==> config.mk <==
export PLATFORM = ihp-sg13g2
export DESIGN_NAME = uart_tx_arbiter
export DESIGN_NICKNAME = d
export VERILOG_FILES = /design/src/rtl/uart_pkg.sv /design/src/rtl/uart_rr_pick.sv /design/src/rtl/uart_tx_arbiter.sv
export SDC_FILE = /design/constraint.sdc
export NUM_CORES = 1
export LEC_CHECK = 0
export BUFFER_PORTS_ARGS = -buffer_cell sg13g2_buf_2
export CAP_MARGIN = 5
export CORE_AREA = 20 20 89 92
export CTS_CLUSTER_DIAMETER = 60
export DETAILED_ROUTE_END_ITERATION = 8
export DIE_AREA = 0 0 109 112
export PLACE_DENSITY = 0.79
export SLEW_MARGIN = 25
export SYNTH_ARGS = -nofsm -noshare
export SYNTH_HDL_FRONTEND = slang
export SYNTH_SLANG_ARGS = --single-unit
==> constraint.sdc <==
create_clock -name user_clock -period 1.7 [get_ports user_clock]
set_input_delay 0.34 -clock user_clock [delete_from_list [all_inputs] [get_ports user_clock]]
set_output_delay 0.34 -clock user_clock [all_outputs]
set_load 0.02 [all_outputs]
==> src/rtl/uart_pkg.sv <==
// Shared definitions for the UART transmit-side blocks: arbiter FSM states,
// the default byte width and an index-width helper usable in parameter lists.
package uart_pkg;

    localparam int UART_DATA_W = 8;

    typedef enum logic [1:0] {
        IDLE      = 2'd0,
        ISSUE     = 2'd1,
        WAIT_BUSY = 2'd2,
        WAIT_DONE = 2'd3
    } uart_arb_state_t;

    // Ceiling log2, evaluated at elaboration time for port and index widths.
    function automatic int clog2(input int value);
        int result;
        result = 0;
        for (int i = 0; i < 31; i++) begin
            if ((1 << i) < value) begin
                result = i + 1;
            end
        end
        return result;
    endfunction

endpackage

==> src/rtl/uart_rr_pick.sv <==
// Combinational round-robin picker: first set bit of i_valid at or after
// i_rr_ptr, wrapping modulo NUM_REQ. Shared by the TX arbiter and the RX dispatcher.
module uart_rr_pick
    import uart_pkg::*;
#(
    parameter int NUM_REQ = 4,
    parameter int IDX_W   = clog2(NUM_REQ)
) (
    input  logic [NUM_REQ-1:0] i_valid,
    input  logic [IDX_W-1:0]   i_rr_ptr,
    output logic [IDX_W-1:0]   o_winner,
    output logic               o_any_valid
);

    logic [2*NUM_REQ-1:0] w_double;
    logic [NUM_REQ-1:0]   w_rotated;
    logic [IDX_W-1:0]     w_offset;
    logic                 w_found;
    logic [IDX_W:0]       w_sum;

    // Rotating the doubled vector puts rr_ptr at bit 0, so a plain lowest-bit
    // priority encode yields the offset from the pointer.
    assign w_double  = {i_valid, i_valid} >> i_rr_ptr;
    assign w_rotated = w_double[NUM_REQ-1:0];

    always_comb begin
        w_offset = '0;
        w_found  = 1'b0;
        for (int i = 0; i < NUM_REQ; i++) begin
            if (!w_found && w_rotated[i]) begin
                w_offset = IDX_W'(i);
                w_found  = 1'b1;
            end
        end
    end

    assign w_sum       = {1'b0, i_rr_ptr} + {1'b0, w_offset};
    assign o_winner    = (w_sum >= (IDX_W+1)'(NUM_REQ)) ? IDX_W'(w_sum - (IDX_W+1)'(NUM_REQ))
                                                         : w_sum[IDX_W-1:0];
    assign o_any_valid = |i_valid;

endmodule

==> src/rtl/uart_tx_arbiter.sv <==
// Round-robin arbiter sharing one UART byte serialiser between NUM_REQ requesters.
// Define UART_ARB_PKT_LOCK_EN to hold the grant on one requester until its req_last byte.
module uart_tx_arbiter
    import uart_pkg::*;
#(
    parameter int NUM_REQ = 4,
    parameter int DATA_W  = UART_DATA_W
) (
    input  logic                      user_clock,
    input  logic                      rst,
    input  logic [NUM_REQ-1:0]        req_valid,
    input  logic [NUM_REQ*DATA_W-1:0] req_data,
    input  logic [NUM_REQ-1:0]        req_last,
    output logic [NUM_REQ-1:0]        req_ready,
    output logic                      tx_start,
    output logic [DATA_W-1:0]         tx_data,
    input  logic                      tx_busy,
    output logic [clog2(NUM_REQ)-1:0] grant_id,
    output logic                      grant_valid
);

    localparam int IDX_W = clog2(NUM_REQ);

    uart_arb_state_t  r_state;
    logic [IDX_W-1:0] r_rr_ptr;

    logic [NUM_REQ-1:0] w_eligible;
    logic [IDX_W-1:0]   w_winner;
    logic               w_any_valid;
    logic               w_accept;
    logic [IDX_W-1:0]   w_next_ptr;

`ifdef UART_ARB_PKT_LOCK_EN
    logic r_locked;
    logic r_last_byte;

    // While locked, rr_ptr holds the owner, so masking to that bit keeps the grant there.
    assign w_eligible = r_locked ? (req_valid & (NUM_REQ'(1) << r_rr_ptr)) : req_valid;
`else
    logic w_unused_last;

    assign w_unused_last = ^req_last;
    assign w_eligible    = req_valid;
`endif

    uart_rr_pick #(
        .NUM_REQ (NUM_REQ),
        .IDX_W   (IDX_W)
    ) u_pick (
        .i_valid     (w_eligible),
        .i_rr_ptr    (r_rr_ptr),
        .o_winner    (w_winner),
        .o_any_valid (w_any_valid)
    );

    assign w_accept   = (r_state == IDLE) && !tx_busy && w_any_valid;
    assign w_next_ptr = (grant_id == IDX_W'(NUM_REQ - 1)) ? '0 : grant_id + IDX_W'(1);

    always_comb begin
        req_ready = '0;
        if (w_accept) begin
            req_ready = NUM_REQ'(1) << w_winner;
        end
    end

    // One byte per grant: latch it, pulse start, then follow the serialiser busy flag.
    always_ff @(posedge user_clock) begin
        if (!rst) begin
            r_state     <= IDLE;
            r_rr_ptr    <= '0;
            tx_start    <= 1'b0;
            tx_data     <= '0;
            grant_id    <= '0;
            grant_valid <= 1'b0;
`ifdef UART_ARB_PKT_LOCK_EN
            r_locked    <= 1'b0;
            r_last_byte <= 1'b0;
`endif
        end else begin
            case (r_state)
                IDLE: begin
                    tx_start <= 1'b0;
                    if (w_accept) begin
                        tx_data     <= req_data[w_winner*DATA_W +: DATA_W];
                        grant_id    <= w_winner;
                        grant_valid <= 1'b1;
                        tx_start    <= 1'b1;
                        r_state     <= ISSUE;
`ifdef UART_ARB_PKT_LOCK_EN
                        r_last_byte <= req_last[w_winner];
                        if (!req_last[w_winner]) begin
                            r_locked <= 1'b1;
                            r_rr_ptr <= w_winner;
                        end
`endif
                    end
                end
                ISSUE: begin
                    tx_start <= 1'b0;
                    r_state  <= WAIT_BUSY;
                end
                WAIT_BUSY: begin
                    if (tx_busy) begin
                        r_state <= WAIT_DONE;
                    end
                end
                WAIT_DONE: begin
                    if (!tx_busy) begin
                        grant_valid <= 1'b0;
                        r_state     <= IDLE;
`ifdef UART_ARB_PKT_LOCK_EN
                        if (r_last_byte) begin
                            r_locked <= 1'b0;
                            r_rr_ptr <= w_next_ptr;
                        end
`else
                        r_rr_ptr <= w_next_ptr;
`endif
                    end
                end
                default: begin
                    r_state <= IDLE;
                end
            endcase
        end
    end

endmodule

=== After elaboration in Yosys (flattened, before gate mapping) ===
Index checks and enable logic that the tools add are counted.

* Word-level logic and storage cells: 56
* Bits of input ports: 43
* Output and inout port bits: 16
* Register bits after elaboration: 16

* Shift operators: 3
* Magnitude comparators: 1
* Reduce and logical (&&, ||, !) cells: 17
* $add $sub $neg: 3
* Equal/unequal tests: 7
* Mux-type cells: 18
* Bitwise operators: 1

{| class="wikitable"
|+ Operators with widths
! kind !! number
|-
| $shiftx A32 B6 Y8 || 1
|-
| $mux W2 || 7
|-
| $pmux W2 S4 || 1
|-
| $shr A8 B2 Y4 || 1
|-
| $mux W1 || 7
|-
| $eq A2 B2 Y1 const B || 3
|-
| $ne A2 B2 Y1 const B || 3
|-
| $reduce_and A3 Y1 || 2
|-
| $logic_and A1 B1 Y1 || 5
|-
| $logic_not A1 Y1 || 4
|-
| $mux W4 || 1
|-
| $pmux W1 S2 || 2
|-
| $reduce_and A2 Y1 || 2
|-
| $reduce_bool A2 Y1 || 2
|-
| $reduce_or A4 Y1 || 1
|-
| $shl A1 B2 Y4 const A || 1
|-
| $add A2 B2 Y3 || 1
|-
| $ge A3 B3 Y1 const B || 1
|-
| $add A2 B1 Y2 const B || 1
|-
| $eq A2 B1 Y1 const B || 1
|-
| $logic_not A2 Y1 || 1
|-
| $sub A2 B1 Y2 const B || 1
|-
| $not A1 Y1 || 1
|}

=== Depth between registers and ports, before layout ===
Gate-level depths: netlist of the first run.

* Depth after elaboration: 16
* Gate-level depth with buffers: 8
* Mapped depth without buffers: 6

=== By module ===
A second synthesis of the first run with hierarchy kept.

* Cells, all modules: 107
* Area, all modules: 1919.6 um2

{| class="wikitable"
|+ Modules (own cells, without submodules)
! module !! cells each !! seq. area each (um2) !! times used !! area an instance (um2)
|-
| uart_tx_arbiter || 88 || 783.8 || 1 || 1754.5
|-
| uart_rr_pick || 19 || 0.0 || 1 || 165.0
|}

=== Worst setup path after synthesis of the first run ===
No wires, ideal clock.

* Path type: input to output
* Start: input port req_valid[2]
* End: output port req_ready[1]
* Path slack: 0.184 ns
* Data required time: 1.360 ns
* Data arrival time: 1.176 ns
* Path buffers: 2
* Stages: 7
* Cells stage by stage: buf_4 or2_1 nor2_1 nor4_2 buf_1 nand2_1 nor2b_1

* Cells in the longest elaborated chain, start to end: 16
* Elaborated cells on any way between the ends: 21
* Those cells by class: add/sub (2); order compare (1); shift (2); mux (8); reduce/logical (8)

{| class="wikitable"
|+ RTL lines
! element !! RTL line !! RTL
|-
| start: declaration || uart_tx_arbiter.sv:11 || <nowiki>input logic [NUM_REQ-1:0] req_valid,</nowiki>
|-
| $shr A8 B2 Y4 || uart_rr_pick.sv:23 || <nowiki>assign w_double = {i_valid, i_valid} >> i_rr_ptr;</nowiki>
|-
| $mux W1 || uart_rr_pick.sv:30 || <nowiki>if (!w_found && w_rotated[i]) begin</nowiki>
|-
| $logic_not A1 Y1 || uart_rr_pick.sv:30 ||
|-
| $logic_and A1 B1 Y1 || uart_rr_pick.sv:30 ||
|-
| $mux W1 || uart_rr_pick.sv:30 ||
|-
| $logic_not A1 Y1 || uart_rr_pick.sv:30 ||
|-
| $logic_and A1 B1 Y1 || uart_rr_pick.sv:30 ||
|-
| $mux W1 || uart_rr_pick.sv:30 ||
|-
| $logic_not A1 Y1 || uart_rr_pick.sv:30 ||
|-
| $logic_and A1 B1 Y1 || uart_rr_pick.sv:30 ||
|-
| $mux W2 || uart_rr_pick.sv:30 ||
|-
| $add A2 B2 Y3 || uart_rr_pick.sv:37 || <nowiki>assign w_sum = {1'b0, i_rr_ptr} + {1'b0, w_offset};</nowiki>
|-
| $ge A3 B3 Y1 or $sub A2 B1 Y2 (tied branches) || uart_rr_pick.sv:38 || <nowiki>assign o_winner = (w_sum >= (IDX_W+1)'(NUM_REQ)) ? IDX_W'(w_sum - (IDX_W+1)'(NUM_REQ))</nowiki>
|-
| $mux W2 || uart_rr_pick.sv:38 ||
|-
| $shl A1 B2 Y4 || uart_tx_arbiter.sv:62 || <nowiki>req_ready = NUM_REQ'(1) << w_winner;</nowiki>
|-
| $mux W4 (*) || uart_tx_arbiter.sv:61 || <nowiki>if (w_accept) begin</nowiki>
|-
| end: declaration || uart_tx_arbiter.sv:14 || <nowiki>output logic [NUM_REQ-1:0] req_ready,</nowiki>
|}

Mark *: on every way between the ends. The rest lies on a longest branch, timed or not.

=== Worst setup path after layout of the first run ===
* Start: input port req_valid[3]
* End: output port req_ready[0]

Same word-level chain as after synthesis.

==> results of run 1 <==
[power by group]
part | switching (mW) | total, mW | internal (mW)
Sequential | 0.0120 | 0.558 | 0.546
Combinational | 0.108 | 0.197 | 0.0888
Clock | 0.0835 | 0.142 | 0.0582
Total | 0.204 | 0.897 | 0.693
[metal layers]
metal   share of wire, %  wire length, microns  up-vias
Metal1                 -                     -      741
Metal3                42                  2330       12
Metal4              0.80                    44        0
Metal5                 0                     0        -
Metal2                57                  3100      566
[state kept, by name, indices dropped and copies added (netlist names)]
name,flops
grant_id,2
tx_data,8
r_state,2
tx_start,1
r_rr_ptr,2
grant_valid,1
[layout by cell type, fill, tap and decap left out]
| master | netlist | routed |
|---|---|---|
| sg13g2_buf_2 | 2 | 59 |
| sg13g2_o21ai_1 | 30 | 30 |
| sg13g2_a21oi_1 | 21 | 21 |
| sg13g2_nor2_1 | 20 | 20 |
| sg13g2_dfrbpq_1 | 16 | 16 |
| sg13g2_tiehi | 1 | 16 |
| sg13g2_buf_1 | 6 | 16 |
| sg13g2_nand2b_1 | 13 | 12 |
| sg13g2_nor2b_1 | 11 | 11 |
| sg13g2_and3_1 | 8 | 8 |
| sg13g2_a21oi_2 | 8 | 8 |
| sg13g2_inv_1 | 5 | 5 |
| sg13g2_nand2_1 | 5 | 5 |
| sg13g2_a221oi_1 | 4 | 4 |
| sg13g2_or2_1 | 4 | 4 |
| sg13g2_nor3_1 | 3 | 3 |
| sg13g2_and2_1 | 2 | 2 |
| sg13g2_inv_2 | 1 | 1 |
| sg13g2_nand2b_2 | 0 | 1 |
| sg13g2_nor4_2 | 1 | 1 |
| sg13g2_a21o_1 | 1 | 1 |
| sg13g2_nor4_1 | 1 | 1 |
| sg13g2_nor3_2 | 1 | 1 |
| sg13g2_a22oi_1 | 1 | 1 |
| sg13g2_nand3b_1 | 1 | 1 |
| sg13g2_xnor2_1 | 1 | 1 |
[worst max-delay path, delay by kind of cell]
| kind | cells | cell delay, ns |
|---|---|---|
| AND/OR/NAND/NOR | 4 | 0.51 |
| buffers and inverters | 3 | 0.39 |
[final timing paths]
check        depth (start not counted)           end         start
max                                  7  req_ready[0]  req_valid[3]
min                                  2   grant_valid   grant_valid
max reg2reg                          7    tx_data[1]   r_rr_ptr[1]
min reg2reg                          2   grant_valid   grant_valid
[cell families (layout without fill, tap and decap cells)]
group	Yosys count	after routing
simple gates	70	70
other cells	1	16
buf+inv	17	81
xor+xnor	1	1
compound gates	65	65
flops	16	16
[area by class of cell]
type | count | area [sq um] | area share [%]
Timing Repair Buffer | 70 | 606 | 20.8
Multi-Input combinational cell | 136 | 1320 | 45.5
Clock buffer | 5 | 45.4 | 1.56
Sequential cell | 16 | 784 | 26.9
Tie cell | 16 | 116 | 3.99
Inverter | 6 | 34.5 | 1.18
==> run_results.csv, run 1 <==
group,metric,value,unit
outcome,outcome,"complete, no violations",
placement,dp_worst_setup_slack,0.113,ns
die,initial_utilization,48.4,%
clock_tree,cts_inserted_buffers,5,
die,dieHeight,112,microns
placement,placement.io_buffers,54,
sta,number_of_max_fanout_violations_in_the_final_report,0,
run,maxCapViolCount,0,
global_routing,grt_overflow,0,
route,post_drt_via_cell_ratio,5.30,
die,pin_count,59,
global_routing,grt_pass1_wl,8590,microns
logic_synthesis,post_synth_xor_area_fraction,0.643,%
placement,gp_congestion,0.564,
clock_tree,tritoncts,"done",
die,die_area,0.0122,sq mm
setup_path,critical_path.slowest_cell,"sg13g2_buf_1",
setup_path,worst_ep_required_time,1.36,ns
logic_synthesis,synth_warnings,1,
global_routing,grt_use_total,6.39,%
clock_tree,clk-insertion-delay-late,0.19,ns
pwr,power.leakage,119,nW
logic_synthesis,yosysTopAreaCellShare,34.7,%
clock_tree,clk_transition_reported_paths,0.04,ns
logic_synthesis,largest_family_of_logic_cells_by_synthesized_area,"compound AO/OA/AOI/OAI gates",
layout,nFillCells,285,
sta,fmaxAchievable,0.638,GHz
pwr,post_layout_power,0.897,mW
logic_synthesis,ys_types,27,
global_routing,vias_in_the_first_global_route,1399,
logic_synthesis,synth_seq_area_share,34.7,%
hold_path,holdCritPathClass,"flop to flop",
layout,final_cells,249,
logic_synthesis,syn_area,0.00226,sq mm
route,avgRoutedWirePerCell,22.0,microns
placement,detailed_place.area,0.00286,sq mm
clock_tree,clock_tree.htree_level_count,2,
pwr,max-vdd-ir-drop,2.24,mV
sta,min_period_over_period,92.3,%
die,core-area,0.00467,sq mm
logic_synthesis,post_synth_most_frequent_cells,"30 x sg13g2_o21ai_1, 21 x sg13g2_a21oi_1, 20 x sg13g2_nor2_1",
clock_tree,number_of_sinks_driven_by_the_clock_tree,16,
placement,dp_hpwl,4460,microns
clock_tree,cts.repair_timing.setup_buffer_count,0,
sta,slew_headroom,88.1,%
layout,fin_nets,294,
setup_path,worst_ep_arrival_time,1.23,ns
logic_synthesis,post_synth.cell_area_avg,13.3,sq um
global_routing,grt_use_metal4,0,%
die,die_width,109,microns
layout,drive_above_1_share,28.5,%
setup_path,critPathCaptureType,"output port",
logic_synthesis,synth_compound_area_share,29.2,%
clock_tree,cts_resized,0,
clock_tree,root_buffer,"sg13g2_buf_2",
route,drt_drc_violations_left,0,
logic_synthesis,synth_simple_gate_area_share,28.5,%
route,via_count,1319,
setup_path,highest_fanout_seen_on_the_critical_path,8,
route,postRouteAntennaNets,0,
setup_path,cpMostUsedCell,"sg13g2_buf_2",
layout,postLayoutCellArea,0.00291,sq mm
logic_synthesis,most_frequently_used_flop_master_after_synthesis,"sg13g2_dfrbpq_1",
logic_synthesis,synth.area.top_cells,"sg13g2_dfrbpq_1 35%, sg13g2_o21ai_1 12%, sg13g2_a21oi_1 8.4%, sg13g2_nor2_1 6.4%, sg13g2_nand2b_1 5.2%",
sta,fin_worst_hold_slack,0.307,ns
setup_path,path_class,"primary input to output port",
setup_path,worst-r2r-setup-slack,0.39,ns
route,drt-total-wl,5480,microns
logic_synthesis,yosys.area.top_type,"sg13g2_dfrbpq_1",
route,dr.pass1.iters,4,
setup_path,worstPathCellList,"buf_2 -> or2_1 -> nor2_1 -> nor4_2 -> buf_1 -> and2_1 -> buf_2",
pwr,power_density,308,mW/mm^2
route,drt_iter0_markers,50,
clock_tree,holdBufCountCts,0,
setup_path,timing.critical_path.from_type,"primary input",
sta,setup_ws,0.132,ns
sta,tightest_slew,0.299,ns
placement,dp_cells,244,
sta,report.final.setup_viol,0,
sta,fin_setup_tns,0,ns
sta,final_period_minus_worst_setup_slack,1.57,ns
global_routing,global_route.usage.metal3,9.96,%
layout,postLayoutCoreUtil,62.3,%
sta,unrepaired_setup_endpoints_after_global_routing,"false",
global_routing,antenna_found_initial,0,
die,num_tap_cells,0,
layout,areaGrowthSynthToFinish,28.8,%
global_routing,maximum_number_of_pins_on_one_net_before_global_route_repair,9,
layout,num_antenna_cells,0,
logic_synthesis,synth_cells,170,
global_routing,grt_most_used_layer,"Metal2",
sta,finalClockSkew,0.0106,ns
global_routing,metal2_usage,16.5,%
logic_synthesis,synthMuxAreaShare,0,%
clock_tree,clock_path_buffers,2,
die,fp-row-count,18,
sta,final-max-slew-violation-count,0,
logic_synthesis,synth-seq-cells,16,
logic_synthesis,synth.most_common_cell,"sg13g2_o21ai_1",
setup_path,critical-path-max-stage-delay,0.19,ns
sta,hold_violations,0,
No activity file was read; power rests on OpenSTA's default activity.
==> run 2, diff against run 1 <==
- CORE_AREA: 20 20 89 92 -> 20 20 85 88
- DIE_AREA: 0 0 109 112 -> 0 0 105 108
- SYNTH_HIERARCHICAL: unset -> 1
- TNS_END_PERCENT: unset -> 1
==> run 2 against run 1 <==
Compared with the run above:
- register-to-register slack got worse by 0.16 ns
- sequential cell count did not move
- maximum frequency up 0.63%
- non-clock buffer count is 6 lower
- via count fell by 21%
- core utilization fell by 2.2 points
- sequential share of layout area increased by 4.5 points
- sequential power fell by 0.9%
- clock skew is 0.0077 ns lower
- worst hold slack worse by 0.0028 ns
- synthesized cell count fell by 37%
- largest cell class unchanged
- largest power group unchanged
==> run_results.csv, run 2 <==
group,metric,value,unit
outcome,outcome,"complete, no violations",
placement,placement.io_buffers,54,
clock_tree,clk-insertion-delay-late,0.18,ns
hold_path,timing.hold.worst_path_depth,2,
layout,nFillCells,231,
sta,final-max-slew-violation-count,0,
setup_path,critical-path-max-stage-delay,0.19,ns
setup_path,path_class,"primary input to output port",
die,die_area,0.0113,sq mm
global_routing,grt_use_total,5.75,%
layout,most-common-layout-cells,"60 x sg13g2_buf_2, 16 x sg13g2_a21oi_1, 16 x sg13g2_tiehi, 15 x sg13g2_dfrbpq_1, 13 x sg13g2_o21ai_1",
logic_synthesis,yosysTopAreaCellShare,40.8,%
logic_synthesis,post_synth_most_frequent_cells,"16 x sg13g2_a21oi_1, 16 x sg13g2_dfrbpq_1, 13 x sg13g2_o21ai_1",
clock_tree,number_of_sinks_driven_by_the_clock_tree,16,
sta,report.final.setup_viol,0,
global_routing,grt_overflow,0,
global_routing,vias_in_the_first_global_route,1008,
die,core-area,0.00416,sq mm
setup_path,timing.critical_path.from_type,"primary input",
setup_path,cpMostUsedCell,"sg13g2_buf_2",
global_routing,grt_pass1_wl,6920,microns
clock_tree,clk_transition_reported_paths,0.05,ns
layout,layout.area.seq,786,sq um
logic_synthesis,synth_cells,107,
die,dieHeight,108,microns
pwr,max-vdd-ir-drop,1.36,mV
logic_synthesis,post_synth.cell_area_avg,17.9,sq um
sta,slew_headroom,91.5,%
die,die_width,105,microns
setup_path,worst_ep_required_time,1.36,ns
layout,largest_register,"tx_data",
sta,finalClockSkew,0.00293,ns
layout,fin_nets,229,
logic_synthesis,synth-seq-cells,16,
logic_synthesis,most_frequently_used_flop_master_after_synthesis,"sg13g2_dfrbpq_1",
route,via_count,1047,
sta,unrepaired_setup_endpoints_after_global_routing,"false",
pwr,power_density,349,mW/mm^2
layout,num_antenna_cells,0,
clock_tree,clock_path_buffers,2,
setup_path,critPathCaptureType,"output port",
sta,min_period_over_period,91.7,%
sta,tightest_slew,0.212,ns
clock_tree,tritoncts,"done",
logic_synthesis,synth_seq_area_share,40.8,%
global_routing,maximum_number_of_pins_on_one_net_before_global_route_repair,9,
pwr,post_layout_power,0.872,mW
setup_path,path_delay_family,"compound AO/OA/AOI/OAI gates",
sta,number_of_max_fanout_violations_in_the_final_report,0,
route,drt_drc_violations_left,0,
sta,final_period_minus_worst_setup_slack,1.56,ns
pwr,power.leakage,116,nW
setup_path,highest_fanout_seen_on_the_critical_path,4,
layout,drive_above_1_share,35.3,%
placement,dp_hpwl,3980,microns
layout,multi_input_comb_area,934,sq um
setup_path,worst_ep_arrival_time,1.22,ns
setup_path,critical_path.slowest_cell,"sg13g2_nand3_1",
route,postRouteAntennaNets,0,
logic_synthesis,syn_area,0.00192,sq mm
global_routing,antenna_found_initial,0,
layout,largest_register_ffs,8,
setup_path,worst-path-stages,8,
placement,gp_congestion,0.610,
run,maxCapViolCount,0,
logic_synthesis,yosys.area.top_type,"sg13g2_dfrbpq_1",
layout,areaGrowthSynthToFinish,30.3,%
setup_path,worstPathCellList,"buf_2 -> inv_2 -> o21ai_1 -> a21oi_1 -> a221oi_1 -> nand3_1 -> nor2_1 -> buf_2",
logic_synthesis,ys_types,27,
sta,fmaxAchievable,0.642,GHz
route,dr.pass1.iters,4,
clock_tree,clock_tree.htree_level_count,2,
die,pin_count,59,
die,initial_utilization,46.1,%
route,drt_iter0_markers,49,
route,post_drt_via_cell_ratio,5.69,
die,num_tap_cells,0,
route,drt-total-wl,4690,microns
sta,fin_setup_tns,0,ns
hold_path,holdCritPathClass,"flop to flop",
sta,hold_violations,0,
clock_tree,cts_inserted_buffers,5,
layout,final_common_cell,"sg13g2_buf_2",
setup_path,timing.critical_path.buf_inv,3,
setup_path,timing.reg2reg.worst_path_depth,10,
die,fp-row-count,17,
route,avgRoutedWirePerCell,25.5,microns
clock_tree,root_buffer,"sg13g2_buf_2",
logic_synthesis,synth_warnings,4,
logic_synthesis,synth.area.top_cells,"sg13g2_dfrbpq_1 41%, sg13g2_mux4_1 16%, sg13g2_a21oi_1 7.6%, sg13g2_o21ai_1 6.1%, sg13g2_buf_16 4.7%",
[run 2: power by group]
group          internal, mW  switching (mW)  total (mW)
Sequential            0.542          0.0112       0.553
Combinational        0.0913          0.0922       0.184
Clock                0.0580          0.0774       0.135
[run 2: routing by layer]
| layer | up-vias | routed length [microns] | global-route usage, % |
|---|---|---|---|
| Metal4 | 0 | 220 | 0.208 |
| Metal3 | 43 | 1730 | 7.61 |
| Metal1 | 547 | - | - |
| Metal2 | 457 | 2740 | 16.2 |
| Metal5 | - | 0 | 0 |
[run 2: logic make-up (layout without fill, tap and decap cells)]
logic type | count (synthesis) | in the layout | synth area share [%]
AND/OR/NAND/NOR | 35 | 35 | 16.4
AO/OA/AOI/OAI | 32 | 32 | 15.6
flip-flops | 16 | 16 | 40.8
buffers and inverters | 14 | 76 | 10.1
multiplexers | 8 | 8 | 15.9
other | 1 | 16 | 0.378
XOR/XNOR | 1 | 1 | 0.756
[run 2: repair_timing]
| item | CTS | global route |
|---|---|---|
| setup buffers | 0 | 2 |
| resized for setup | 0 | 1 |
| hold buffers | 0 | 0 |
| setup endpoints to repair | 0 | 4 |
[run 2: metrics by stage]
| step | std cells | utilization (%) | instance area (sq um) | worst slack, ns | hold WS, ns |
|---|---|---|---|---|---|
| 3_3_place_gp | 177 | 58.6 | 2440 | 0.161 | 0.289 |
| 4_1_cts | 182 | 59.7 | 2490 | 0.0123 | 0.302 |
| 3_5_place_dp | 177 | 58.6 | 2440 | 0.0785 | 0.296 |
| 2_1_floorplan | 122 | - | 2030 | 0.119 | 0.296 |
| 5_1_grt | 184 | 60.1 | 2500 | 0.0137 | 0.289 |
| 6_report | 184 | 60.1 | 2500 | 0.141 | 0.304 |
[run 2: worst paths after layout]
check	start	to	slack, ns
hold reg to reg	grant_valid	grant_valid	0.30
hold / removal	grant_valid	grant_valid	0.30
setup reg to reg	r_rr_ptr[1]	tx_data[1]	0.23
setup / recovery	req_valid[3]	req_ready[1]	0.14
[run 2: cell type report]
class	count	area share [%]
sequential	16	31.4
multi-input combinational	76	37.3
timing repair buffer	64	23.2
clock buffer	5	1.81
inverter	7	1.60
tie	16	4.64
[run 2: tightest hold or removal path: stages, from the launching register on]
cell             delay, ns
sg13g2_dfrbpq_1       0.18
sg13g2_nand2_1        0.04
sg13g2_a21oi_1        0.05
